## config.mk

```make
export PLATFORM = asap7
export DESIGN_NAME = decoder_scan_nto2n
export DESIGN_NICKNAME = d
export VERILOG_FILES = /design/src/rtl/decoder_scan_nto2n.sv
export SDC_FILE = /design/constraint.sdc
export NUM_CORES = 1
export LEC_CHECK = 0
export ABC_AREA = 1
export BUFFER_PORTS_ARGS = -buffer_cell BUFx2_ASAP7_75t_R
export CORE_MARGIN = 2
export CORE_UTILIZATION = 50
export CORNER = WC
export CTS_BUF_LIST = BUFx2_ASAP7_75t_R
export CTS_CLUSTER_DIAMETER = 15
export DETAILED_ROUTE_END_ITERATION = 8
export PLACE_DENSITY = 0.83
export SLEW_MARGIN = 20
export SYNTH_ARGS = -nofsm -noshare
export SYNTH_HDL_FRONTEND = slang
export SYNTH_SLANG_ARGS = --single-unit
```

## constraint.sdc

```tcl
# times in ps, capacitances in fF
create_clock -name clk -period 610 [get_ports clk]
set_input_delay 122 -clock clk [delete_from_list [all_inputs] [get_ports clk]]
set_output_delay 122 -clock clk [all_outputs]
set_load 1 [all_outputs]
```

## src/rtl/decoder_scan_nto2n.sv

```systemverilog
// Registered one-hot decoder with direct-select and auto-scan modes.
// All outputs come straight from flops so the strobes are glitch-free.
module decoder_scan_nto2n #(
  parameter int unsigned SEL_W = 3,
  parameter int unsigned N_OUT = 8,
  parameter int unsigned DWELL = 4
) (
  input  logic             clk,
  input  logic             rst_n,
  input  logic             ena,
  input  logic             mode,
  input  logic [SEL_W-1:0] sel,
  output logic [N_OUT-1:0] out,
  output logic [SEL_W-1:0] idx,
  output logic             err,
  output logic             wrap
);

  localparam int unsigned CntW = (DWELL > 1) ? $clog2(DWELL) : 1;
  localparam logic [CntW-1:0] CntLast = CntW'(DWELL - 1);
  localparam logic [SEL_W-1:0] IdxLast = SEL_W'(N_OUT - 1);

  typedef enum logic [1:0] {StIdle, StDirect, StScan} state_e;

  state_e           state_q, state_d;
  logic [CntW-1:0]  cnt_q, cnt_d;
  logic [SEL_W-1:0] idx_q, idx_d;
  logic [N_OUT-1:0] out_q, out_d;
  logic             err_q, err_d;
  logic             wrap_q, wrap_d;
  logic             sel_ok;
  logic             line_on;

  // Extra bit so N_OUT == 2**SEL_W is representable in the compare.
  assign sel_ok = ({1'b0, sel} < (SEL_W + 1)'(N_OUT));

  always_comb begin
    state_d = StIdle;
    cnt_d   = '0;
    idx_d   = '0;
    err_d   = 1'b0;
    wrap_d  = 1'b0;
    line_on = 1'b0;

    if (ena) begin
      if (!mode) begin
        state_d = StDirect;
        if (sel_ok) begin
          idx_d   = sel;
          line_on = 1'b1;
        end else begin
          err_d = 1'b1;
        end
      end else begin
        state_d = StScan;
        line_on = 1'b1;
        if (state_q != StScan) begin
          // Entry cycle counts as dwell cycle 0.
          idx_d = sel_ok ? sel : '0;
        end else if (cnt_q == CntLast) begin
          if (idx_q == IdxLast) begin
            wrap_d = 1'b1;
          end else begin
            idx_d = idx_q + 1'b1;
          end
        end else begin
          cnt_d = cnt_q + 1'b1;
          idx_d = idx_q;
        end
      end
    end

    out_d = line_on ? (N_OUT'(1) << idx_d) : '0;
  end

  always_ff @(posedge clk or negedge rst_n) begin
    if (!rst_n) begin
      state_q <= StIdle;
      cnt_q   <= '0;
      idx_q   <= '0;
      out_q   <= '0;
      err_q   <= 1'b0;
      wrap_q  <= 1'b0;
    end else begin
      state_q <= state_d;
      cnt_q   <= cnt_d;
      idx_q   <= idx_d;
      out_q   <= out_d;
      err_q   <= err_d;
      wrap_q  <= wrap_d;
    end
  end

  assign out  = out_q;
  assign idx  = idx_q;
  assign err  = err_q;
  assign wrap = wrap_q;

endmodule

```

# Word level (Yosys, flattened, before mapping)
# Cells that the tools add are included.
# classes
muxes,18
n_addsub,2
eq_ne,3
shifts,1
# ops
cell,count
3-bit two-way mux,5
2-bit two-way mux,6
8-bit two-way mux,1
"1-bit by 3-bit << shifter with 8-bit output, first input constant",1
1-bit two-way mux,6
"3-bit by 1-bit adder with 3-bit output, second input constant",1
"3-bit == test, second input constant",1
"2-bit by 1-bit adder with 2-bit output, second input constant",1
"2-bit == test, second input constant",1
"2-bit != test, second input constant",1
# totals
in_bits,7
out_inout_bits,13
ff_bits,16
word_cells,29

# Logic depth before layout (Yosys ltp)
# Gate-level depths: netlist of the first run.
# depth
depth_word,8
depth_mapped,7

# Worst setup path before layout of the first run
# OpenSTA, ideal clock, no wires.
# synth_path
path_kind,register to register
from,register cnt_q[0]
to,register out_q[3] (netlist: out[3])
stages_incl_launch_ff,7
slack_ps,263.5
t_arrival_ps,312.1
n_path_buf,0
t_required_ps,575.6
period_less_slack_ps,346.5
path_cell_list,DFFASRHQNx1 -> NOR2x2 -> INVx1 -> OAI21x1 -> AOI21x1 -> OAI21x1 -> AND2x2
# synth_via
elab_chain_cells,7
# synth_rtl
item,line_no,source
start: declaration,26,"logic [CntW-1:0] cnt_q, cnt_d;"
start signal: assignment,86,cnt_q <= cnt_d;
2-bit == test,60,end else if (cnt_q == CntLast) begin
3-bit two-way mux,60,
3-bit two-way mux,57,if (state_q != StScan) begin
3-bit two-way mux,46,if (!mode) begin
3-bit two-way mux,45,if (ena) begin
1-bit by 3-bit << shifter with 8-bit output,73,out_d = line_on ? (N_OUT'(1) << idx_d) : '0;
8-bit two-way mux,73,
named net out_d[3],28,"logic [N_OUT-1:0] out_q, out_d;"
end signal: assignment,88,out_q <= out_d;
end: declaration,28,
# The timed path passes the listed nets, and every way through them passes these cells.

# Final worst setup path of the first run
# Same ends and word-level chain as after synthesis.

==> results of run 1 <==
logic make-up (layout without fill, tap and decap cells):
family / count (synthesis) / after routing
buffers and inverters: 25 / 44
and+or+nand+nor: 41 / 41
AOI/OAI and AO/OA: 13 / 13
other: 2 / 17
DFF: 16 / 16
power by group:
group          leakage (nW)  switching (mW)  internal [mW]  total (mW)
registers              31.6        0.000654         0.0163      0.0170
logic                   110         0.00583        0.00319     0.00913
clock network          3.54         0.00760        0.00430      0.0119
synthesized netlist by cell type (all sizes together):
library cell / instances
NAND3: 2
NOR2: 15
NAND2: 14
TIEHI: 1
INV: 22
DFFASRHQN: 16
BUF: 3
OAI21: 4
AO21: 1
AOI21: 8
TIELO: 1
AND3: 3
AND2: 7
registers in the layout, indices dropped and copies added (netlist names):
register,flops
cnt_q,2
idx,3
out,8
state_q,2
wrap,1
per-layer routing:
metal	vias up	track usage (%)	wire (um)
M7	-	0	0
M6	0	0	0
M5	0	1.39	10
M4	17	1.65	21
M3	46	6.01	96
M2	398	5.87	72
M1	331	-	-
final cells by class:
cell class	count	area [um2]	area share [%]
sequential	16	6.07	37.0
multi-input combinational	54	5.93	36.2
timing repair buffer	18	1.31	8.00
tap	36	1.05	6.40
inverter	22	1.02	6.22
tie	17	0.744	4.53
clock buffer	3	0.219	1.33
clock inverter	1	0.0583	0.356
worst register-to-register path, delay by kind of cell (launching register included):
| family | cells | stage delay, ps |
|---|---|---|
| flip-flops | 1 | 122 |
| AO/OA/AOI/OAI | 3 | 102 |
| AND/OR/NAND/NOR | 2 | 92 |
| buffers and inverters | 1 | 32 |
worst max path at each step:
| stage | start | to | slack (ps) | cells after the start |
|---|---|---|---|---|
| floorplan | cnt_q[0]$_DFF_PN0_ | out[3]$_DFF_PN0_ | 263 | 6 |
| global placement | mode | out[3]$_DFF_PN0_ | 235 | 5 |
| detailed placement | mode | out[3]$_DFF_PN0_ | 229 | 5 |
| CTS | cnt_q[0]$_DFF_PN0_ | out[3]$_DFF_PN0_ | 234 | 6 |
| global route | idx[2]$_DFF_PN0_ | idx[2] | 225 | 2 |
| finish | cnt_q[0]$_DFF_PN0_ | out[3]$_DFF_PN0_ | 235 | 6 |
metrics by stage:
| stage | worst slack, ps | total power, mW | utilization [%] | hold WS, ps |
|---|---|---|---|---|
| after floorplan | 263 | 0.0247 | - | 93.8 |
| after global placement | 235 | 0.0266 | 64.7 | 109 |
| after detailed placement | 229 | 0.0267 | 64.7 | 111 |
| after CTS | 234 | 0.0384 | 65.8 | 58.7 |
| after global routing | 225 | 0.0398 | 65.8 | 57.1 |
| final | 235 | 0.0380 | 65.8 | 58.7 |
==> run_results.csv, run 1 <==
group,metric,value,unit
floorplan,chipHeight,9.19,um
synthesis,synth_area,13.5,um2
critical_path,cp_max_fo,8,
timing,slew_viol_final,0,
synthesis,synth_top_area_cell,"DFFASRHQNx1",
critical_path,crit_buf_inv,1,
route,vias,792,
placement,io_buffers,18,
finish,fin_cells,167,
critical_path,critPathLaunchType,"register",
timing,worst_slew_pin_slew,108,ps
floorplan,die_x,9.19,um
finish,layout-drive-gt1-share,31.3,%
critical_path,critPathRequiredTime,647,ps
timing,rsz0062_at_grt,"no",
critical_path,r2r_slack,235,ps
timing,finalCriticalPeriod,375,ps
synthesis,synth_comb_area_leader,"simple AND/OR/NAND/NOR gates",
critical_path,cp_slowest_cell,"DFFASRHQNx1",
clock_tree,cts_num_sinks,16,
finish,nNetsFinal,139,
finish,syn_to_final_growth,21.8,%
synthesis,yosysTopAreaCellShare,45.0,%
synthesis,ys_seq_elements,16,
clock_tree,cts_max_path_buffers,2,
floorplan,core-area,24.9,um2
route,drt_iter0_markers,7,
route,route.detailed.drc,0,
clock_tree,hold_buffers,0,
placement,gp_congestion,0.494,
synthesis,ys_types,19,
route,routed_via_density,4.74,
critical_path,reg2reg_from,"cnt_q[0]$_DFF_PN0_",
floorplan,row_count,18,
route,totalWireLength,199,um
finish,fin_area,16.4,um2
global_route,overflow,0,
clock_tree,clockRootBuffer,"BUFx2",
clock_tree,insertion_delay,65,ps
critical_path,cp.arrival,413,ps
placement,dp_hpwl,174,um
route,drt_first_pass_iters,2,
placement,placed_cell_area,16.1,um2
critical_path,cp-end-kind,"register",
clock_tree,cts-buffers-inserted,3,
global_route,grtUsageTotal,3.05,%
synthesis,synth_compound_area_share,11.0,%
critical_path,reg2reg_to,"out[3]$_DFF_PN0_",
run,maxCapViolations,0,
synthesis,ys_warn_count,1,
pwr,cellPowerDensity,2320,mW/mm2
timing,finalHoldViolations,0,
critical_path,cp_cell_sequence,"NOR2x2 > INVx1 > OAI21x1 > AOI21x1 > OAI21x1 > AND2x2",
clock_tree,cts_setup_buffers,0,
critical_path,criticalPathCategory,"reg2reg",
synthesis,synth-xor-area-share,0,%
synthesis,synthTopCellsByArea,"DFFASRHQNx1 (45%), NAND2x1 (7.1%), NOR2x1 (7.1%)",
timing,maxSlewHeadroom,66.3,%
placement,place_inst,163,
synthesis,yosys.area_share.simple,33.0,%
timing,post-route-period-util,61.5,%
clock_tree,path_clk_slew,45,ps
finish,final_common_cell,"BUFx2",
finish,diodes,0,
route,ant_nets,0,
clock_tree,cts_resized,0,
finish,final_cell_mix,"BUFx2 (21), INVx1 (18), DFFASRHQNx1 (16), TIEHIx1 (16)",
critical_path,cp_top_family,"flip-flops",
timing,fin_worst_skew,5.78,ps
floorplan,die_area,84.5,um2
synthesis,netlist_instances,97,
global_route,grt_pass1_wl,338,um
clock_tree,htree_num_levels,1,
route,routedWlPerCell,1.19,um
global_route,grt_max_degree,17,
synthesis,synth_fa_ha_area_share,0,%
min_path,hold_class,"in2async",
pwr,static-leakage-power,145,nW
finish,fill_cells,153,
timing,clock.fmax,2670,MHz
timing,setup_violations,0,
pwr,vdd_drop_max,0.00130,V
synthesis,ys_seq_area_share,45.0,%
synthesis,syn_avg_cell_area,0.139,um2
timing,tns,0,ps
floorplan,io_pins,20,
critical_path,reg2reg_depth,6,
critical_path,cp_slowest_stage_delay,122,ps
critical_path,cp_common_cell,"OAI21x1",
outcome,status,"complete, no violations",
floorplan,start_util,54.0,%
global_route,grt_pass1_vias,784,
clock_tree,cts_tree,"built",
(Power assumes the default switching activity.)
==> inputs of run 2 (changes only) <==
--- a/config.mk
+++ b/config.mk
@@ -13,7 +13,7 @@
 export CTS_BUF_LIST = BUFx2_ASAP7_75t_R
 export CTS_CLUSTER_DIAMETER = 15
 export DETAILED_ROUTE_END_ITERATION = 8
-export PLACE_DENSITY = 0.83
+export PLACE_DENSITY = 0.86
 export SLEW_MARGIN = 20
 export SYNTH_ARGS = -nofsm -noshare
 export SYNTH_HDL_FRONTEND = slang
==> constraint.sdc (replaced) <==
# times in ps, capacitances in fF
create_clock -name clk -period 305 [get_ports clk]
set_input_delay 61 -clock clk [delete_from_list [all_inputs] [get_ports clk]]
set_output_delay 61 -clock clk [all_outputs]
set_load 1 [all_outputs]
==> run 2 against run 1 <==
The run now ends with negative setup slack unresolved. Power rose by 110%. Clock-buffer cell count unchanged. Utilization rose by 8.3 points. Die area unchanged. Clock skew is 0.61 ps higher. Register-to-register slack lost 280 ps. Wire length grew 18%. Non-clock buffer count rose by 21. Largest cell class unchanged.
==> run_results.csv, run 2 (synthesis gave the netlist of run 1 again) <==
group,metric,value,unit
outcome,status,"complete, but fails checks",
outcome,violations,"negative setup slack",
critical_path,cp_max_fo,8,
timing,slew_viol_final,0,
placement,io_buffers,18,
global_route,grt_max_degree,17,
floorplan,chipHeight,9.19,um
floorplan,die_area,84.5,um2
finish,nNetsFinal,160,
finish,diodes,0,
finish,largest_reg_flops,8,
clock_tree,cts-buffers-inserted,3,
global_route,grtUsageTotal,3.52,%
finish,layout-drive-gt1-share,42.1,%
route,totalWireLength,234,um
timing,fin_worst_skew,6.39,ps
finish,fin_area,18.5,um2
pwr,swShare,36.7,%
critical_path,cp_slowest_cell,"DFFASRHQNx1",
clock_tree,cts_max_path_buffers,2,
global_route,grtUsagem3,7.04,%
route,drt_iter0_markers,17,
pwr,p_switching,0.0299,mW
timing,finalCriticalPeriod,354,ps
pwr,finalPower,0.0814,mW
pwr,p_clk_share,29.6,%
run,maxCapViolations,0,
placement,gp_congestion,0.492,
floorplan,core-area,24.9,um2
finish,final_common_cell,"BUFx2",
critical_path,crit_buf_inv,0,
global_route,m2_usage,7.08,%
timing,setup_violations,12,
timing,tns,-432,ps
clock_tree,htree_num_levels,1,
clock_tree,insertion_delay,65,ps
route,route.detailed.drc,0,
timing,clock.fmax,2820,MHz
critical_path,cp_top_family,"simple AND/OR/NAND/NOR gates",
route,ant_nets,0,
route,routed_via_density,4.65,
timing,maxSlewHeadroom,66.9,%
critical_path,cp_num_cells,6,
critical_path,cp-end-kind,"register",
timing,finalHoldViolations,0,
clock_tree,clockRootBuffer,"BUFx2",
timing,post-route-period-util,116,%
critical_path,criticalPathCategory,"reg2reg",
clock_tree,cts_tree,"built",
clock_tree,path_clk_slew,46,ps
placement,placed_cell_area,17.3,um2
floorplan,start_util,54.0,%
clock_tree,cts_num_sinks,16,
critical_path,reg2reg_depth,6,
pwr,cellPowerDensity,4410,mW/mm2
min_path,hold_class,"in2async",
floorplan,die_x,9.19,um
critical_path,critPathRequiredTime,342,ps
global_route,overflow,0,
global_route,m4_usage,1.04,%
global_route,grt_pass1_vias,866,
route,drt_first_pass_iters,2,
pwr,combPwrFrac,28.9,%
placement,place_inst,178,
finish,fin_cells,188,
timing,final.setup.worst_slack,-49.1,ps
route,vias,875,
global_route,grt_pass1_wl,387,um
pwr,static-leakage-power,192,nW
critical_path,cp_cell_sequence,"NOR2x2 > AND2x2 > OAI21x1 > NAND2x2 > NOR2x1 > AND2x4",
critical_path,critPathLaunchType,"register",
pwr,seqPwrFrac,41.5,%
finish,syn_to_final_growth,37.1,%
floorplan,io_pins,20,
timing,worst_slew_pin_slew,106,ps
finish,fin_util,74.1,%
global_route,top_usage_layer,"M2",
floorplan,row_count,18,
pwr,vdd_drop_max,0.00304,V
route,routedWlPerCell,1.24,um
finish,final_cell_mix,"BUFx2 (32), INVx1 (17), DFFASRHQNx1 (16), TIEHIx1 (16), NAND2x1 (11)",
timing,rsz0062_at_grt,"yes",
placement,dp_hpwl,198,um
critical_path,cp_slowest_stage_delay,109,ps
pwr,p_int,0.0514,mW
critical_path,cp.arrival,391,ps
[run 2: cell count changes in the layout (fill, tap and decap cells not counted), sizes merged]
cell and delta:
BUF +21
[run 2: final timing paths]
path	from	to	slack, ps
max	cnt_q[0]$_DFF_PN0_	out[2]$_DFF_PN0_	-49
min	rst_n	idx[0]$_DFF_PN0_	19
max reg2reg	cnt_q[0]$_DFF_PN0_	out[2]$_DFF_PN0_	-49
min reg2reg	idx[2]$_DFF_PN0_	wrap$_DFF_PN0_	131
max in group asynchronous	rst_n	out[5]$_DFF_PN0_	251
min in group clk	ena	state_q[1]$_DFF_PN0_	32
[run 2: worst reg2reg max path, stage by stage (launching register included)]
cell         delay, ps
DFFASRHQNx1        109
NOR2x2              45
AND2x2              51
OAI21x1             35
NAND2x2             31
NOR2x1              25
AND2x4              31
[run 2: routing by layer]
| layer | share of wire (%) | wire (um) | vias up |
|---|---|---|---|
| M7 | 0 | 0 | - |
| M6 | 0 | 0 | 0 |
| M5 | 5.1 | 12 | 0 |
| M4 | 6.8 | 16 | 11 |
| M3 | 50 | 118 | 37 |
| M2 | 37 | 87 | 454 |
| M1 | - | - | 373 |
[run 2: repair_timing]
| action | CTS | global route |
|---|---|---|
| pin swaps | 1 | 0 |
| setup buffers | 5 | 0 |
| resized for setup | 12 | 2 |
| endpoints found under the setup margin | 12 | 14 |
| cloned | 0 | 0 |
| hold buffers | 1 | 0 |
| hold endpoints to repair | 7 | 0 |
[run 2: final cells by class]
| type | count | area (um2) |
|---|---|---|
| Clock buffer | 3 | 0.219 |
| Clock inverter | 1 | 0.0583 |
| Fill cell | 122 | 6.46 |
| Inverter | 22 | 1.06 |
| Multi-Input combinational cell | 54 | 5.99 |
| Sequential cell | 16 | 6.07 |
| Tap cell | 36 | 1.05 |
| Tie cell | 17 | 0.744 |
| Timing Repair Buffer | 39 | 3.28 |
[run 2: stage by stage]
| stage | setup slack [ps] | hold slack, ps |
|---|---|---|
| floorplan | -38.0 | 32.8 |
| global placement | -33.0 | 80.4 |
| detailed placement | -44.1 | 81.5 |
| CTS | -47.9 | 20.2 |
| global route | -55.7 | 20.3 |
| finish | -49.1 | 18.6 |
[run 2: power by group through the flow]
stage / Clock [mW] / Combinational (mW) / Sequential, mW
6_report: 0.0241 / 0.0235 / 0.0338
5_1_grt: 0.0261 / 0.0248 / 0.0339
4_1_cts: 0.0243 / 0.0232 / 0.0338
3_5_place_dp: 0 / 0.0211 / 0.0348
3_3_place_gp: 0 / 0.0208 / 0.0348
2_1_floorplan: 0 / 0.0145 / 0.0348
==> inputs of run 3 (changes only) <==
--- a/config.mk
+++ b/config.mk
@@ -14,6 +14,7 @@
 export CTS_CLUSTER_DIAMETER = 15
 export DETAILED_ROUTE_END_ITERATION = 8
 export PLACE_DENSITY = 0.86
+export SETUP_SLACK_MARGIN = 15.0
 export SLEW_MARGIN = 20
 export SYNTH_ARGS = -nofsm -noshare
 export SYNTH_HDL_FRONTEND = slang
==> run 3 against run 2 <==
The run still ends with negative setup slack unresolved. Critical endpoint unchanged. Die area did not move. Clock skew increased by 0.16 ps. Sequential cell count did not move. Largest power group unchanged. Non-clock buffer count did not move. Combinational power hardly changed. First-iteration DRC count decreased by 29%. Worst setup slack worse by 1.1 ps. Clock-buffer cell count did not move. Fmax is 0.30% lower.
==> run_results.csv, run 3 (synthesis gave the netlist of run 1 again) <==
group,metric,value,unit
clock_tree,clockRootBuffer,"BUFx2",
outcome,violations,"negative setup slack",
critical_path,r2r_slack,-50,ps
clock_tree,htree_num_levels,1,
route,ant_nets,0,
finish,fin_area,18.5,um2
clock_tree,cts_max_path_buffers,2,
timing,post-route-period-util,116,%
floorplan,die_area,84.5,um2
timing,holdWs,18.5,ps
route,drt_first_pass_iters,2,
critical_path,crit_buf_inv,0,
floorplan,core-area,24.9,um2
run,maxCapViolations,0,
placement,gp_congestion,0.492,
timing,fin_worst_skew,6.56,ps
global_route,grtUsageTotal,3.53,%
clock_tree,cts_tree,"built",
timing,finalCriticalPeriod,355,ps
route,totalWireLength,236,um
clock_tree,insertion_delay,65,ps
global_route,grtUsagem3,7.11,%
global_route,top_usage_layer,"M3",
global_route,grt_pass1_vias,867,
clock_tree,cts-buffers-inserted,3,
clock_tree,cts_num_sinks,16,
floorplan,chipHeight,9.19,um
critical_path,criticalPathCategory,"reg2reg",
critical_path,cp_cell_sequence,"NOR2x2 > AND2x2 > OAI21x1 > NAND2x2 > NOR2x1 > AND2x4",
min_path,hold_class,"in2async",
floorplan,io_pins,20,
pwr,vdd_drop_max,0.00304,V
pwr,cellPowerDensity,4410,mW/mm2
global_route,grt_pass1_wl,388,um
placement,placed_cell_area,17.3,um2
finish,final_common_cell,"BUFx2",
critical_path,cp-end-kind,"register",
timing,final.setup.worst_slack,-50.2,ps
critical_path,critPathLaunchType,"register",
clock_tree,path_clk_slew,46,ps
timing,setup_violations,12,
floorplan,row_count,18,
outcome,status,"complete, but fails checks",
global_route,grt_max_degree,17,
finish,nNetsFinal,160,
timing,clock.fmax,2820,MHz
finish,diodes,0,
critical_path,critPathRequiredTime,342,ps
timing,finalHoldViolations,0,
finish,fin_util,74.2,%
critical_path,cp_slowest_stage_delay,110,ps
critical_path,cp_top_family,"simple AND/OR/NAND/NOR gates",
critical_path,reg2reg_from,"cnt_q[0]$_DFF_PN0_",
placement,io_buffers,18,
finish,final_cell_mix,"BUFx2 (31), INVx1 (16), DFFASRHQNx1 (16), TIEHIx1 (16), NAND2x1 (11)",
finish,layout-drive-gt1-share,42.8,%
floorplan,start_util,54.0,%
finish,fill_cells,124,
critical_path,crit_start,"cnt_q[0]$_DFF_PN0_",
global_route,m2_usage,7.08,%
route,route.detailed.drc,0,
route,routed_via_density,4.71,
timing,rsz0062_at_grt,"yes",
route,drt_iter0_markers,12,
timing,worst_slew_pin_slew,106,ps
route,vias,886,
placement,dp_hpwl,198,um
finish,largest_reg_flops,8,
global_route,overflow,0,
timing,slew_viol_final,0,
timing,maxSlewHeadroom,66.9,%
global_route,m4_usage,0.992,%
critical_path,cp_max_fo,8,
finish,syn_to_final_growth,37.3,%
pwr,finalPower,0.0816,mW
pwr,static-leakage-power,194,nW
critical_path,cp.arrival,392,ps
route,routedWlPerCell,1.26,um
floorplan,die_x,9.19,um
critical_path,cp_slowest_cell,"DFFASRHQNx1",
==> run 3: changes by cell type in the layout (fill, tap and decap cells not counted) <==
cell	change
INVx1	-1
BUFx2	-1
BUFx3	+1
INVx2	+1
==> run 3: path summary, 6_finish.rpt <==
check	depth (start not counted)	endpoint
worst max-delay path	6	out[2]$_DFF_PN0_
worst min register to register	3	wrap$_DFF_PN0_
max in group asynchronous	2	out[5]$_DFF_PN0_
min in group clk	2	state_q[1]$_DFF_PN0_
worst min-delay path	2	idx[0]$_DFF_PN0_
worst max register to register	6	out[2]$_DFF_PN0_
==> run 3: power by group <==
part / switching, mW / internal, mW
combinational: 0.0132 / 0.0103
clock: 0.0155 / 0.00860
sequential: 0.00122 / 0.0325
total: 0.0299 / 0.0514
==> run 3: layer usage <==
metal | vias to the layer above | wire [um]
M3 | 39 | 122
M4 | 11 | 14
M7 | - | 0
M6 | 0 | 0
M5 | 0 | 11
M1 | 373 | -
M2 | 463 | 87
==> run 3: what timing repair did <==
| item | CTS | global route |
|---|---|---|
| resized for setup | 14 | 2 |
| endpoints found under the hold margin | 7 | 0 |
| setup buffers | 5 | 0 |
| pin swaps | 1 | 0 |
| hold buffers | 1 | 0 |
| endpoints found under the setup margin | 14 | 15 |
==> run 3: stage by stage <==
| stage | worst slack, ps | setup TNS [ps] | cells |
|---|---|---|---|
| 2_1_floorplan | -38.0 | -262 | 112 |
| 3_3_place_gp | -33.0 | -267 | 178 |
| 3_5_place_dp | -44.1 | -339 | 178 |
| 4_1_cts | -47.9 | -429 | 188 |
| 5_1_grt | -55.6 | -539 | 188 |
| 6_report | -50.2 | -444 | 188 |
==> run 3: area by class of cell <==
class	count	area, um2	area share (%)
clock buffer	3	0.219	1.18
multi-input combinational	54	5.99	32.4
tap	36	1.05	5.67
sequential	16	6.07	32.8
inverter	22	1.08	5.83
tie	17	0.744	4.02
timing repair buffer	39	3.30	17.8
clock inverter	1	0.0583	0.315
==> run 3: worst reg2reg max path, stage delays in order, from the launching register on <==
cell	delay, ps
DFFASRHQNx1	110
NOR2x2	45
AND2x2	51
OAI21x1	35
NAND2x2	31
NOR2x1	25
AND2x4	31
